===== src/rtl/seg7_scan_ctrl.sv =====
// Multiplexed common-anode seven-segment scanner with per-digit blanking, PWM brightness and
// frame-latched display data. Define SEG7_LZS_EN to enable leading-zero suppression.
module seg7_scan_ctrl #(
    parameter int DIGITS   = 8,
    parameter int SCAN_DIV = 100000,
    parameter int DUTY_W   = 4
) (
    input  logic                  CLK,
    input  logic                  RST,
    input  logic [4*DIGITS-1:0]   din,
    input  logic [DIGITS-1:0]     dp_in,
    input  logic [DIGITS-1:0]     blank_in,
    input  logic [DUTY_W-1:0]     brightness,
    output logic [6:0]            sg,
    output logic                  dp,
    output logic [DIGITS-1:0]     an,
    output logic                  frame_done
);

    localparam int CNT_W  = (SCAN_DIV > 1) ? $clog2(SCAN_DIV) : 1;
    localparam int IDX_W  = (DIGITS > 1) ? $clog2(DIGITS) : 1;
    localparam int PROD_W = 32 + DUTY_W;

    localparam logic [CNT_W-1:0] CNT_LAST = CNT_W'(SCAN_DIV - 1);
    localparam logic [IDX_W-1:0] IDX_LAST = IDX_W'(DIGITS - 1);

    typedef enum logic {
        ST_LOAD,
        ST_SCAN
    } state_t;

    state_t                state_q, state_d;
    logic [CNT_W-1:0]      cnt_q, cnt_d;
    logic [IDX_W-1:0]      idx_q, idx_d;
    logic [4*DIGITS-1:0]   din_sh_q, din_sh_d;
    logic [DIGITS-1:0]     dp_sh_q, dp_sh_d;
    logic [DIGITS-1:0]     blank_sh_q, blank_sh_d;
    logic [6:0]            sg_q, sg_d;
    logic                  dp_q, dp_d;
    logic [DIGITS-1:0]     an_q, an_d;
    logic                  fd_q, fd_d;

    logic                  slot_end;
    logic                  frame_wrap;
    logic                  shadow_load;
    logic [DIGITS-1:0]     lz_mask;
    logic [3:0]            cur_nib;
    logic                  cur_dp;
    logic                  cur_blank;
    logic [PROD_W-1:0]     on_prod;
    logic [PROD_W-1:0]     on_cnt;
    logic                  lit;

    function automatic logic [6:0] seg_pattern(input logic [3:0] v);
        logic [6:0] p;
        case (v)
            4'h0:    p = 7'b1111110;
            4'h1:    p = 7'b0110000;
            4'h2:    p = 7'b1101101;
            4'h3:    p = 7'b1111001;
            4'h4:    p = 7'b0110011;
            4'h5:    p = 7'b1011011;
            4'h6:    p = 7'b1011111;
            4'h7:    p = 7'b1110000;
            4'h8:    p = 7'b1111111;
            4'h9:    p = 7'b1111011;
            4'hA:    p = 7'b1110111;
            4'hB:    p = 7'b0011111;
            4'hC:    p = 7'b1001110;
            4'hD:    p = 7'b0111101;
            4'hE:    p = 7'b1001111;
            default: p = 7'b1000111;
        endcase
        return p;
    endfunction

    // NOTE: every always_comb output gets a default first so no latch is inferred.
    always_comb begin
        slot_end   = (cnt_q == CNT_LAST);
        frame_wrap = slot_end && (idx_q == IDX_LAST);
        cnt_d      = slot_end ? '0 : cnt_q + CNT_W'(1);
        idx_d      = idx_q;
        if (slot_end) begin
            idx_d = (idx_q == IDX_LAST) ? '0 : idx_q + IDX_W'(1);
        end
    end

    // Shadows take the inputs once right after reset, then only at frame wraps.
    always_comb begin
        state_d     = ST_SCAN;
        shadow_load = (state_q == ST_LOAD) || frame_wrap;
        din_sh_d    = din_sh_q;
        dp_sh_d     = dp_sh_q;
        blank_sh_d  = blank_sh_q;
        if (shadow_load) begin
            din_sh_d   = din;
            dp_sh_d    = dp_in;
            blank_sh_d = blank_in;
        end
        fd_d = frame_wrap;
    end

`ifdef SEG7_LZS_EN
    // A digit is suppressed when it and every digit above it hold zero; digit 0 always shows.
    always_comb begin
        logic zero_run;
        zero_run = 1'b1;
        lz_mask  = '0;
        for (int i = DIGITS - 1; i >= 1; i--) begin
            zero_run   = zero_run && (din_sh_q[4*i +: 4] == 4'h0);
            lz_mask[i] = zero_run;
        end
    end
`else
    assign lz_mask = '0;
`endif

    always_comb begin
        cur_nib   = 4'h0;
        cur_dp    = 1'b0;
        cur_blank = 1'b0;
        for (int i = 0; i < DIGITS; i++) begin
            if (idx_q == IDX_W'(i)) begin
                cur_nib   = din_sh_q[4*i +: 4];
                cur_dp    = dp_sh_q[i];
                cur_blank = blank_sh_q[i] || lz_mask[i];
            end
        end
    end

    // Full-width product keeps the all-ones brightness level at exactly SCAN_DIV cycles.
    always_comb begin
        on_prod = (PROD_W'(brightness) + PROD_W'(1)) * PROD_W'(SCAN_DIV);
        on_cnt  = on_prod >> DUTY_W;
        lit     = !cur_blank && (PROD_W'(cnt_q) < on_cnt);
    end

    always_comb begin
        an_d = '1;
        sg_d = 7'h7F;
        dp_d = 1'b1;
        if (!cur_blank) begin
            sg_d = ~seg_pattern(cur_nib);
        end
        if (lit) begin
            dp_d = ~cur_dp;
            for (int i = 0; i < DIGITS; i++) begin
                if (idx_q == IDX_W'(i)) begin
                    an_d[i] = 1'b0;
                end
            end
        end
    end

    // NOTE: state registers use non-blocking assignments only; all values come from the _d logic.
    always_ff @(posedge CLK or posedge RST) begin
        if (RST) begin
            state_q    <= ST_LOAD;
            cnt_q      <= '0;
            idx_q      <= '0;
            din_sh_q   <= '0;
            dp_sh_q    <= '0;
            blank_sh_q <= '0;
            sg_q       <= 7'h7F;
            dp_q       <= 1'b1;
            an_q       <= '1;
            fd_q       <= 1'b0;
        end else begin
            state_q    <= state_d;
            cnt_q      <= cnt_d;
            idx_q      <= idx_d;
            din_sh_q   <= din_sh_d;
            dp_sh_q    <= dp_sh_d;
            blank_sh_q <= blank_sh_d;
            sg_q       <= sg_d;
            dp_q       <= dp_d;
            an_q       <= an_d;
            fd_q       <= fd_d;
        end
    end

    assign sg         = sg_q;
    assign dp         = dp_q;
    assign an         = an_q;
    assign frame_done = fd_q;

endmodule


===== config.mk =====
export PLATFORM = ihp-sg13g2
export DESIGN_NAME = seg7_scan_ctrl
export DESIGN_NICKNAME = d
export VERILOG_FILES = /design/src/rtl/seg7_scan_ctrl.sv
export SDC_FILE = /design/constraint.sdc
export NUM_CORES = 1
export LEC_CHECK = 0
export BUFFER_PORTS_ARGS = -buffer_cell sg13g2_buf_1
export CAP_MARGIN = 5
export CORE_MARGIN = 20
export CORE_UTILIZATION = 58
export CTS_BUF_LIST = sg13g2_buf_16
export DETAILED_ROUTE_END_ITERATION = 16
export PLACE_DENSITY = 0.85
export RECOVER_POWER = 50
export SLEW_MARGIN = 20
export SYNTH_ARGS = -nofsm -noshare
export SYNTH_HDL_FRONTEND = slang
export SYNTH_SLANG_ARGS = --single-unit

===== constraint.sdc =====
create_clock -name CLK -period 2.4 [get_ports CLK]
set_input_delay 0.12 -clock CLK [delete_from_list [all_inputs] [get_ports CLK]]
set_output_delay 0.12 -clock CLK [all_outputs]
set_load 0.005 [all_outputs]

==> results of run 1 <==
[report_power, final]
group / internal [W] / switching [W]
clock: 0.00103 / 0.000453
sequential: 0.00203 / 0.0000321
combinational: 0.000132 / 0.000134
[through the flow]
stage                     area (um2)  setup WS, ps  utilization  hold slack [ps]
after global routing            9928         443.4       0.6654            73.29
after floorplan                 8880         584.1            -            251.2
after detailed placement        9105         590.1       0.6102            300.6
after global placement          9105         640.4       0.6102            290.9
after CTS                       9930         586.9       0.6655            73.01
final                           9928         558.5       0.6654            97.20
[cell type report]
cell class,count,area share
flip-flops and latches,86,0.4243
clock buffers,17,0.07767
repair buffers,120,0.08772
tie cells,1,0.0007310
clock inverters,10,0.005482
inverters,35,0.01937
multi-input cells,316,0.3847
[registers in the layout (all words and copies together), names as in the netlist]
register / cells
frame_done: 1
dp_sh_q: 8
sg: 7
din_sh_q: 32
state_q: 1
dp: 1
an: 8
idx_q: 3
blank_sh_q: 8
cnt_q: 17
[final timing paths]
| path | to | slack (ps) |
|---|---|---|
| max | din_sh_q[4] | 560 |
| min | blank_sh_q[5] | 100 |
| max reg2reg | din_sh_q[4] | 560 |
| min reg2reg | cnt_q[0] | 300 |
| max in group asynchronous | an[2] | 1430 |
| min in group asynchronous | din_sh_q[20] | 220 |
[metal layers]
layer,global-route usage,share of wire,routed length (um)
Metal2,0.2161,0.53,8213
Metal3,0.1173,0.42,6567
Metal4,0.001033,0.048,752
Metal5,0,0,0
[cells in the mapped netlist, drive strengths merged, types with 8 or more instances]
| cell | n |
|---|---|
| nor2b | 12 |
| xnor2 | 20 |
| a221oi | 16 |
| inv | 35 |
| mux2 | 59 |
| nor2 | 21 |
| dfrbpq | 86 |
| and2 | 11 |
| nand3b | 8 |
| a22oi | 12 |
| o21ai | 26 |
| buf | 48 |
| nand2b | 15 |
| nand3 | 22 |
| a21oi | 24 |
| nand2 | 27 |
[kinds of logic (layout without fill, tap and decap cells)]
group	count (synthesis)	after routing	synth area share
xor+xnor	24	24	0.03923
mux	64	64	0.1420
flops	86	86	0.4745
compound gates	83	83	0.09905
simple gates	145	145	0.1498
buf+inv	83	182	0.09461
other cells	1	1	0.0008174
==> flow_summary.toml, run 1 <==
[clocking]
clockRootBuffer = "buf_16"
cts_buffers = 17
cts_setup_buffers = 0
htree_levels = 4
clock_latency_ps = 210
ctsResizeCount = 0
cts.sinks = 86
clock_path_buffers = 2
path_clk_slew_ps = 20
tritoncts = "done"
postCtsHoldBufs = 0

[global_route]
grt_antenna_before_repair = 0
grt-ovfl-total = 0
grt_pass1_wl_um = 24470
grt_max_degree = 17
grt_pass1_vias = 3733
grt_usage = 0.08062

[run]
cap_violations = 0

[critical_path]
crit_slowest_cell = "dfrbpq_1"
crit_path_start_kind = "flip-flop"
worstReg2RegStart = "cnt_q[1]"
crit_path_end_kind = "flip-flop"
worstPathRequired_ps = 2490
reg2regPathDepth = 9
path_depth = 9
crit_fanout = 8
cp_top_family = "simple AND/OR/NAND/NOR gates"
cpPeakStageDelay_ps = 260
cp_num_buf_inv = 2
crit_chain = "and4_1 > and2_1 > nand2_2 > nor4_2 > and4_1 > nor2b_2 > buf_1 > buf_1 > mux2_1"
worstPathArrival_ps = 1930
critPathLaunch = "cnt_q[1]"
crit_type = "flip-flop to flip-flop"

[floorplan]
die_height_um = 163.7
die_w_um = 163.7
dieArea_um2 = 26810
rows = 32
fp.coreArea_um2 = 14920
pin_count = 71
taps = 0
initial_core_util = 0.5951

[timing]
period_share = 0.7673
fin_skew_ps = 4.463
rsz0062_at_grt = "false"
hold_viol = 0
drv_slew = 0
slew_headroom = 0.8450
setup_tns_ps = 0
drv_fanout = 1
clock.fmax_mhz = 543.0
setup-violations-final = 0
post-route-min-period_ps = 1841
tightest_slew_ps = 388.6

[final_layout]
antennaDiodeCount = 0
multiInputGateArea_um2 = 3819
syn_to_final_growth_pct = 11.81
regArea_um2 = 4213
layout_commonest_cell = "buf_1"
fillCellCount = 668
final_cell_mix = "buf_1, dfrbpq_1, mux2_1"
finish.net_count = 631
drive_gt1_frac = 0.03590
final_cells = 585

[power_and_ir_drop]
vdd_ir_drop_max_uv = 5266
power_density_nw_per_um2 = 384.1
p_leak_nw = 385.0
power.total_w = 0.003813

[run_status]
violations = "max-fanout violations"
outcome = "finished, violations left"

[yosys]
yosysWarnings = 1
synth_seq_cells = 86
syn_avg_cell_area_um2 = 18.27
synth_area_leaders = "dfrbpq_1, mux2_1, xnor2_1, o21ai_1, a221oi_1"
synth_fp_nets = 540
synthesis.area_um2 = 8880
yosysTopAreaCellShare = 0.4745
synth_ff_type = "dfrbpq_1"
ys_types = 34
ys_seq_area_frac = 0.4745
yosysTopAreaCell = "dfrbpq_1"
synth_cells = 486

[detailed_routing]
wl_um = 15530
wire_per_inst_um = 26.55
viasPerCell = 6.463
vias = 3781
first_pass_iters = 4
drc = 0
antenna_left = 0
drtIter0Drc = 292

[min_path]
hp-class = "input pin to flip-flop"
hold_depth = 2
min_from = "blank_in[5]"

[place]
place_congestion = 0.5246
dpl.cell_count = 558
place_hpwl_um = 11700
numPortBuffers = 70
Note: power is estimated with default switching activity, not from simulation.
==> run 2: changes to the inputs <==
CORE_UTILIZATION = 53   (was 58)
PLACE_DENSITY = 0.82   (was 0.85)
clock period = 1.68 ns   (was 2.4 ns; I/O delays follow)
==> flow_summary.toml, run 2 (synthesis gave the netlist of run 1 again) <==
[timing]
post-route-min-period_ps = 1605
setup-violations-final = 0
fin_skew_ps = 4.813
drv_slew = 0
slew_headroom = 0.8993
hold-worst-slack_ps = 59.48
setup_tns_ps = 0
period_share = 0.9556
clock.fmax_mhz = 622.9
hold_viol = 0
tightest_slew_ps = 252.5
drv_fanout = 1

[min_path]
hp-class = "input pin to flip-flop"

[final_layout]
drive_gt1_frac = 0.06393
reg_top3 = "din_sh_q (32), cnt_q (17)"
regMostFlops = "din_sh_q"
final_area_um2 = 10200
final_cells = 610
syn_to_final_growth_pct = 14.90
largest_reg_flops = 32
layout_commonest_cell = "buf_1"
utilization = 0.6334
antennaDiodeCount = 0
fillCellCount = 764
final_cell_mix = "buf_1, dfrbpq_1, mux2_1"
finish.net_count = 656

[detailed_routing]
viasPerCell = 6.387
vias = 3896
wl_um = 16090
drtIter0Drc = 242
antenna_left = 0
drc = 0
first_pass_iters = 4
wire_per_inst_um = 26.37

[critical_path]
crit_path_start_kind = "flip-flop"
crit_fanout = 7
crit_type = "flip-flop to flip-flop"
worstPathArrival_ps = 1690
worstPathRequired_ps = 1760
crit_path_end_kind = "flip-flop"

[floorplan]
initial_core_util = 0.5513
taps = 0
pin_count = 71
die_height_um = 169.4
dieArea_um2 = 28710
die_w_um = 169.4
rows = 33
fp.coreArea_um2 = 16110

[global_route]
grt_pass1_wl_um = 25470
grt_usage = 0.07805
grt_antenna_before_repair = 0
grt_pass1_vias = 3899
grt_max_degree = 17
grt-ovfl-total = 0

[power_and_ir_drop]
power_density_nw_per_um2 = 535.6
vdd_ir_drop_max_uv = 4205
p_leak_nw = 445.0

[place]
place_hpwl_um = 12160
place_congestion = 0.5201
numPortBuffers = 70
placed_cell_area_um2 = 9324
dpl.cell_count = 579

[clocking]
tritoncts = "done"
cts_buffers = 17
clock_path_buffers = 2
path_clk_slew_ps = 20
postCtsHoldBufs = 0
cts.sinks = 86
clockRootBuffer = "buf_16"
clock_latency_ps = 210
htree_levels = 4

[run_status]
violations = "max-fanout violations"
outcome = "finished, violations left"

[run]
cap_violations = 0
## run 2: layout make-up
type	count	area (um2)	share of cell area
clock buffers	17	771.1	0.07558
inverters	35	192.3	0.01885
repair buffers	145	1127	0.1104
clock inverters	10	54.43	0.005335
flip-flops and latches	86	4215	0.4131
multi-input cells	316	3836	0.3760
tie cells	1	7.258	0.0007114
## run 2: what timing repair did
| action | in CTS | in global routing |
|---|---|---|
| resized for setup | 0 | 8 |
| setup buffers | 0 | 4 |
| setup endpoints to repair | 0 | 44 |
## run 2: stage by stage
step / total power, W / setup WS, ps
6_report: 0.005465 / 74.67
4_1_cts: 0.005479 / 29.96
3_5_place_dp: 0.003355 / 48.99
5_1_grt: 0.005618 / -29.46
3_3_place_gp: 0.003338 / 107.6
2_1_floorplan: 0.003244 / 208.8
## run 2: metal layers
layer | wire length (um) | global-route usage | up-vias | share of wire
Metal4 | 717 | 0 | 2 | 0.045
Metal3 | 6698 | 0.1186 | 141 | 0.42
Metal1 | - | - | 1993 | -
Metal2 | 8632 | 0.2040 | 1760 | 0.54
Metal5 | 39 | 0 | - | 0.0024
## run 2: power by group
group,switching [W],total [W],internal [W]
Sequential,0.0000471,0.00294,0.00290
Combinational,0.000197,0.000404,0.000206
Clock,0.000640,0.00212,0.00148
Total,0.000884,0.00546,0.00458
## run 2: path summary, 6_finish.rpt
| kind | startpoint | end | slack, ps | cells after the start |
|---|---|---|---|---|
| hold / removal | din[22] | din_sh_q[22] | 60 | 2 |
| setup / recovery | cnt_q[2] | cnt_q[16] | 70 | 7 |
| setup reg to reg | cnt_q[2] | cnt_q[16] | 70 | 7 |
| min in group asynchronous | RST | dp_sh_q[3] | 210 | 2 |
| max in group asynchronous | RST | idx_q[1] | 930 | 4 |
| hold reg to reg | cnt_q[0] | cnt_q[0] | 300 | 1 |
## run 2: critical path, stage by stage (launching register included)
cell and delay [ps]:
dfrbpq_1 250, and4_1 200, and2_2 160, and4_1 220, and4_1 260, nand4_1 170, xnor2_1 140, nor2_1 80
==> run 3: changes to the inputs <==
CORE_MARGIN = default   (was 20)
==> flow_summary.toml, run 3 (synthesis gave the netlist of run 1 again) <==
[run_status]
outcome = "finished, violations left"
violations = "max-fanout violations"

[timing]
drv_slew = 0
tightest_slew_ps = 304.6
post-route-min-period_ps = 1589
fin_skew_ps = 6.620
slew_headroom = 0.8785
hold_viol = 0
drv_fanout = 1
clock.fmax_mhz = 629.5
period_share = 0.9456
setup-violations-final = 0

[clocking]
postCtsHoldBufs = 0
htree_levels = 4
tritoncts = "done"
clock_latency_ps = 210
path_clk_slew_ps = 20
clockRootBuffer = "buf_16"
clock_path_buffers = 2
cts_buffers = 17
cts.sinks = 86

[place]
dpl.cell_count = 569
place_congestion = 0.5052
place_hpwl_um = 11840
numPortBuffers = 70

[critical_path]
crit_type = "flip-flop to flip-flop"
reg2regPathDepth = 10
crit_slowest_cell = "dfrbpq_1"
worstReg2RegStart = "cnt_q[16]"
crit_path_end_kind = "flip-flop"
crit_chain = "inv_2 > nor4_2 > nand4_1 > buf_2 > nor4_2 > and4_1 > nor2b_2 > buf_8 > buf_2 > mux2_1"
worstPathArrival_ps = 1680
crit_path_start_kind = "flip-flop"
r2r_slack_ps = 90
crit_fanout = 7
cpPeakStageDelay_ps = 220
worstPathRequired_ps = 1770
critPathLaunch = "cnt_q[16]"

[detailed_routing]
wl_um = 15670
first_pass_iters = 4
wire_per_inst_um = 25.99
viasPerCell = 6.444
routed.top_layer = "Metal4"
wl_metal4_um = 557
routed-wl-metal3_um = 6374
antenna_left = 0
wl_metal2_um = 8740
drc = 0
drtIter0Drc = 346
vias = 3886

[final_layout]
antennaDiodeCount = 0
syn_to_final_growth_pct = 14.59
drive_gt1_frac = 0.07463
final_cells = 603
layout_commonest_cell = "buf_1"
fillCellCount = 774
final_cell_mix = "buf_1, dfrbpq_1, mux2_1"
largest_reg_flops = 32
regMostFlops = "din_sh_q"
finish.net_count = 649
reg_top3 = "din_sh_q (32), cnt_q (17)"

[floorplan]
rows = 33
pin_count = 71
die_w_um = 164.4
die_height_um = 164.4
fp.coreArea_um2 = 16110
dieArea_um2 = 27040
taps = 0
initial_core_util = 0.5513

[power_and_ir_drop]
power_density_nw_per_um2 = 535.9
p_clk_frac = 0.385
p_sw_frac = 0.1600
p_seq_frac = 0.540
vdd_ir_drop_max_uv = 5656
power.total_w = 0.005453
power.switching_w = 0.0008726
p_leak_nw = 441.8
internal_power_w = 0.004580
combPwrFrac = 0.074

[global_route]
grt_pass1_wl_um = 24600
grt-ovfl-total = 0
grt_usage = 0.07964
grt_max_degree = 17
grt_pass1_vias = 3742
grt_antenna_before_repair = 0

[min_path]
hp-class = "input pin to flip-flop"
hold_depth = 2
min_from = "blank_in[2]"

[run]
cap_violations = 0
[run 3: timing repair]
action,4_1_cts,5_1_grt
gates resized for setup,2,8
pin swaps,0,5
endpoints found under the setup margin,4,52
setup buffers,0,7
[run 3: power groups by stage]
stage / Clock, W / Combinational [W] / Sequential, W
after CTS: 0.00212 / 0.000395 / 0.00295
after global routing: 0.00220 / 0.000449 / 0.00295
after global placement: 0 / 0.000374 / 0.00296
after detailed placement: 0 / 0.000390 / 0.00296
after floorplan: 0 / 0.000299 / 0.00294
final: 0.00210 / 0.000406 / 0.00295
[run 3: critical path: cells and delay by family, from the launching register on]
family | cells | cell delay [ps]
buffers and inverters | 4 | 400
DFF | 1 | 220
muxes | 1 | 140
and+or+nand+nor | 5 | 700
[run 3: through the flow]
| step | hold slack (ps) | setup TNS, ps | area (um2) | util | setup WS, ps |
|---|---|---|---|---|---|
| global placement | 273.5 | 0 | 9266 | 0.5753 | 70.97 |
| CTS | 35.74 | 0 | 10100 | 0.6268 | 0.2877 |
| detailed placement | 275.6 | 0 | 9266 | 0.5753 | 10.92 |
| floorplan | 215.2 | 0 | 8881 | - | 208.8 |
| global route | 34.63 | -22.00 | 10180 | 0.6317 | -22.00 |
| finish | 59.84 | 0 | 10180 | 0.6317 | 91.33 |
[run 3: layout make-up]
cell class                 instances  area [um2]  share of cell area
sequential                        86        4215              0.4142
timing repair buffer             138        1096              0.1077
tie                                1       7.258           0.0007133
clock inverter                    10       54.43            0.005349
multi-input combinational        316        3839              0.3773
inverter                          35       192.3             0.01890
clock buffer                      17       771.1             0.07578
[run 3: final timing paths]
path,end
max,din_sh_q[23]
min,blank_sh_q[2]
max reg2reg,din_sh_q[23]
min reg2reg,cnt_q[0]
max in group asynchronous,an[3]
min in group asynchronous,din_sh_q[16]
[run 3: routing by layer]
| layer | track usage | up-vias |
|---|---|---|
| Metal4 | 0.0001690 | 0 |
| Metal5 | 0 | - |
| Metal1 | - | 1985 |
| Metal2 | 0.2187 | 1774 |
| Metal3 | 0.1116 | 127 |
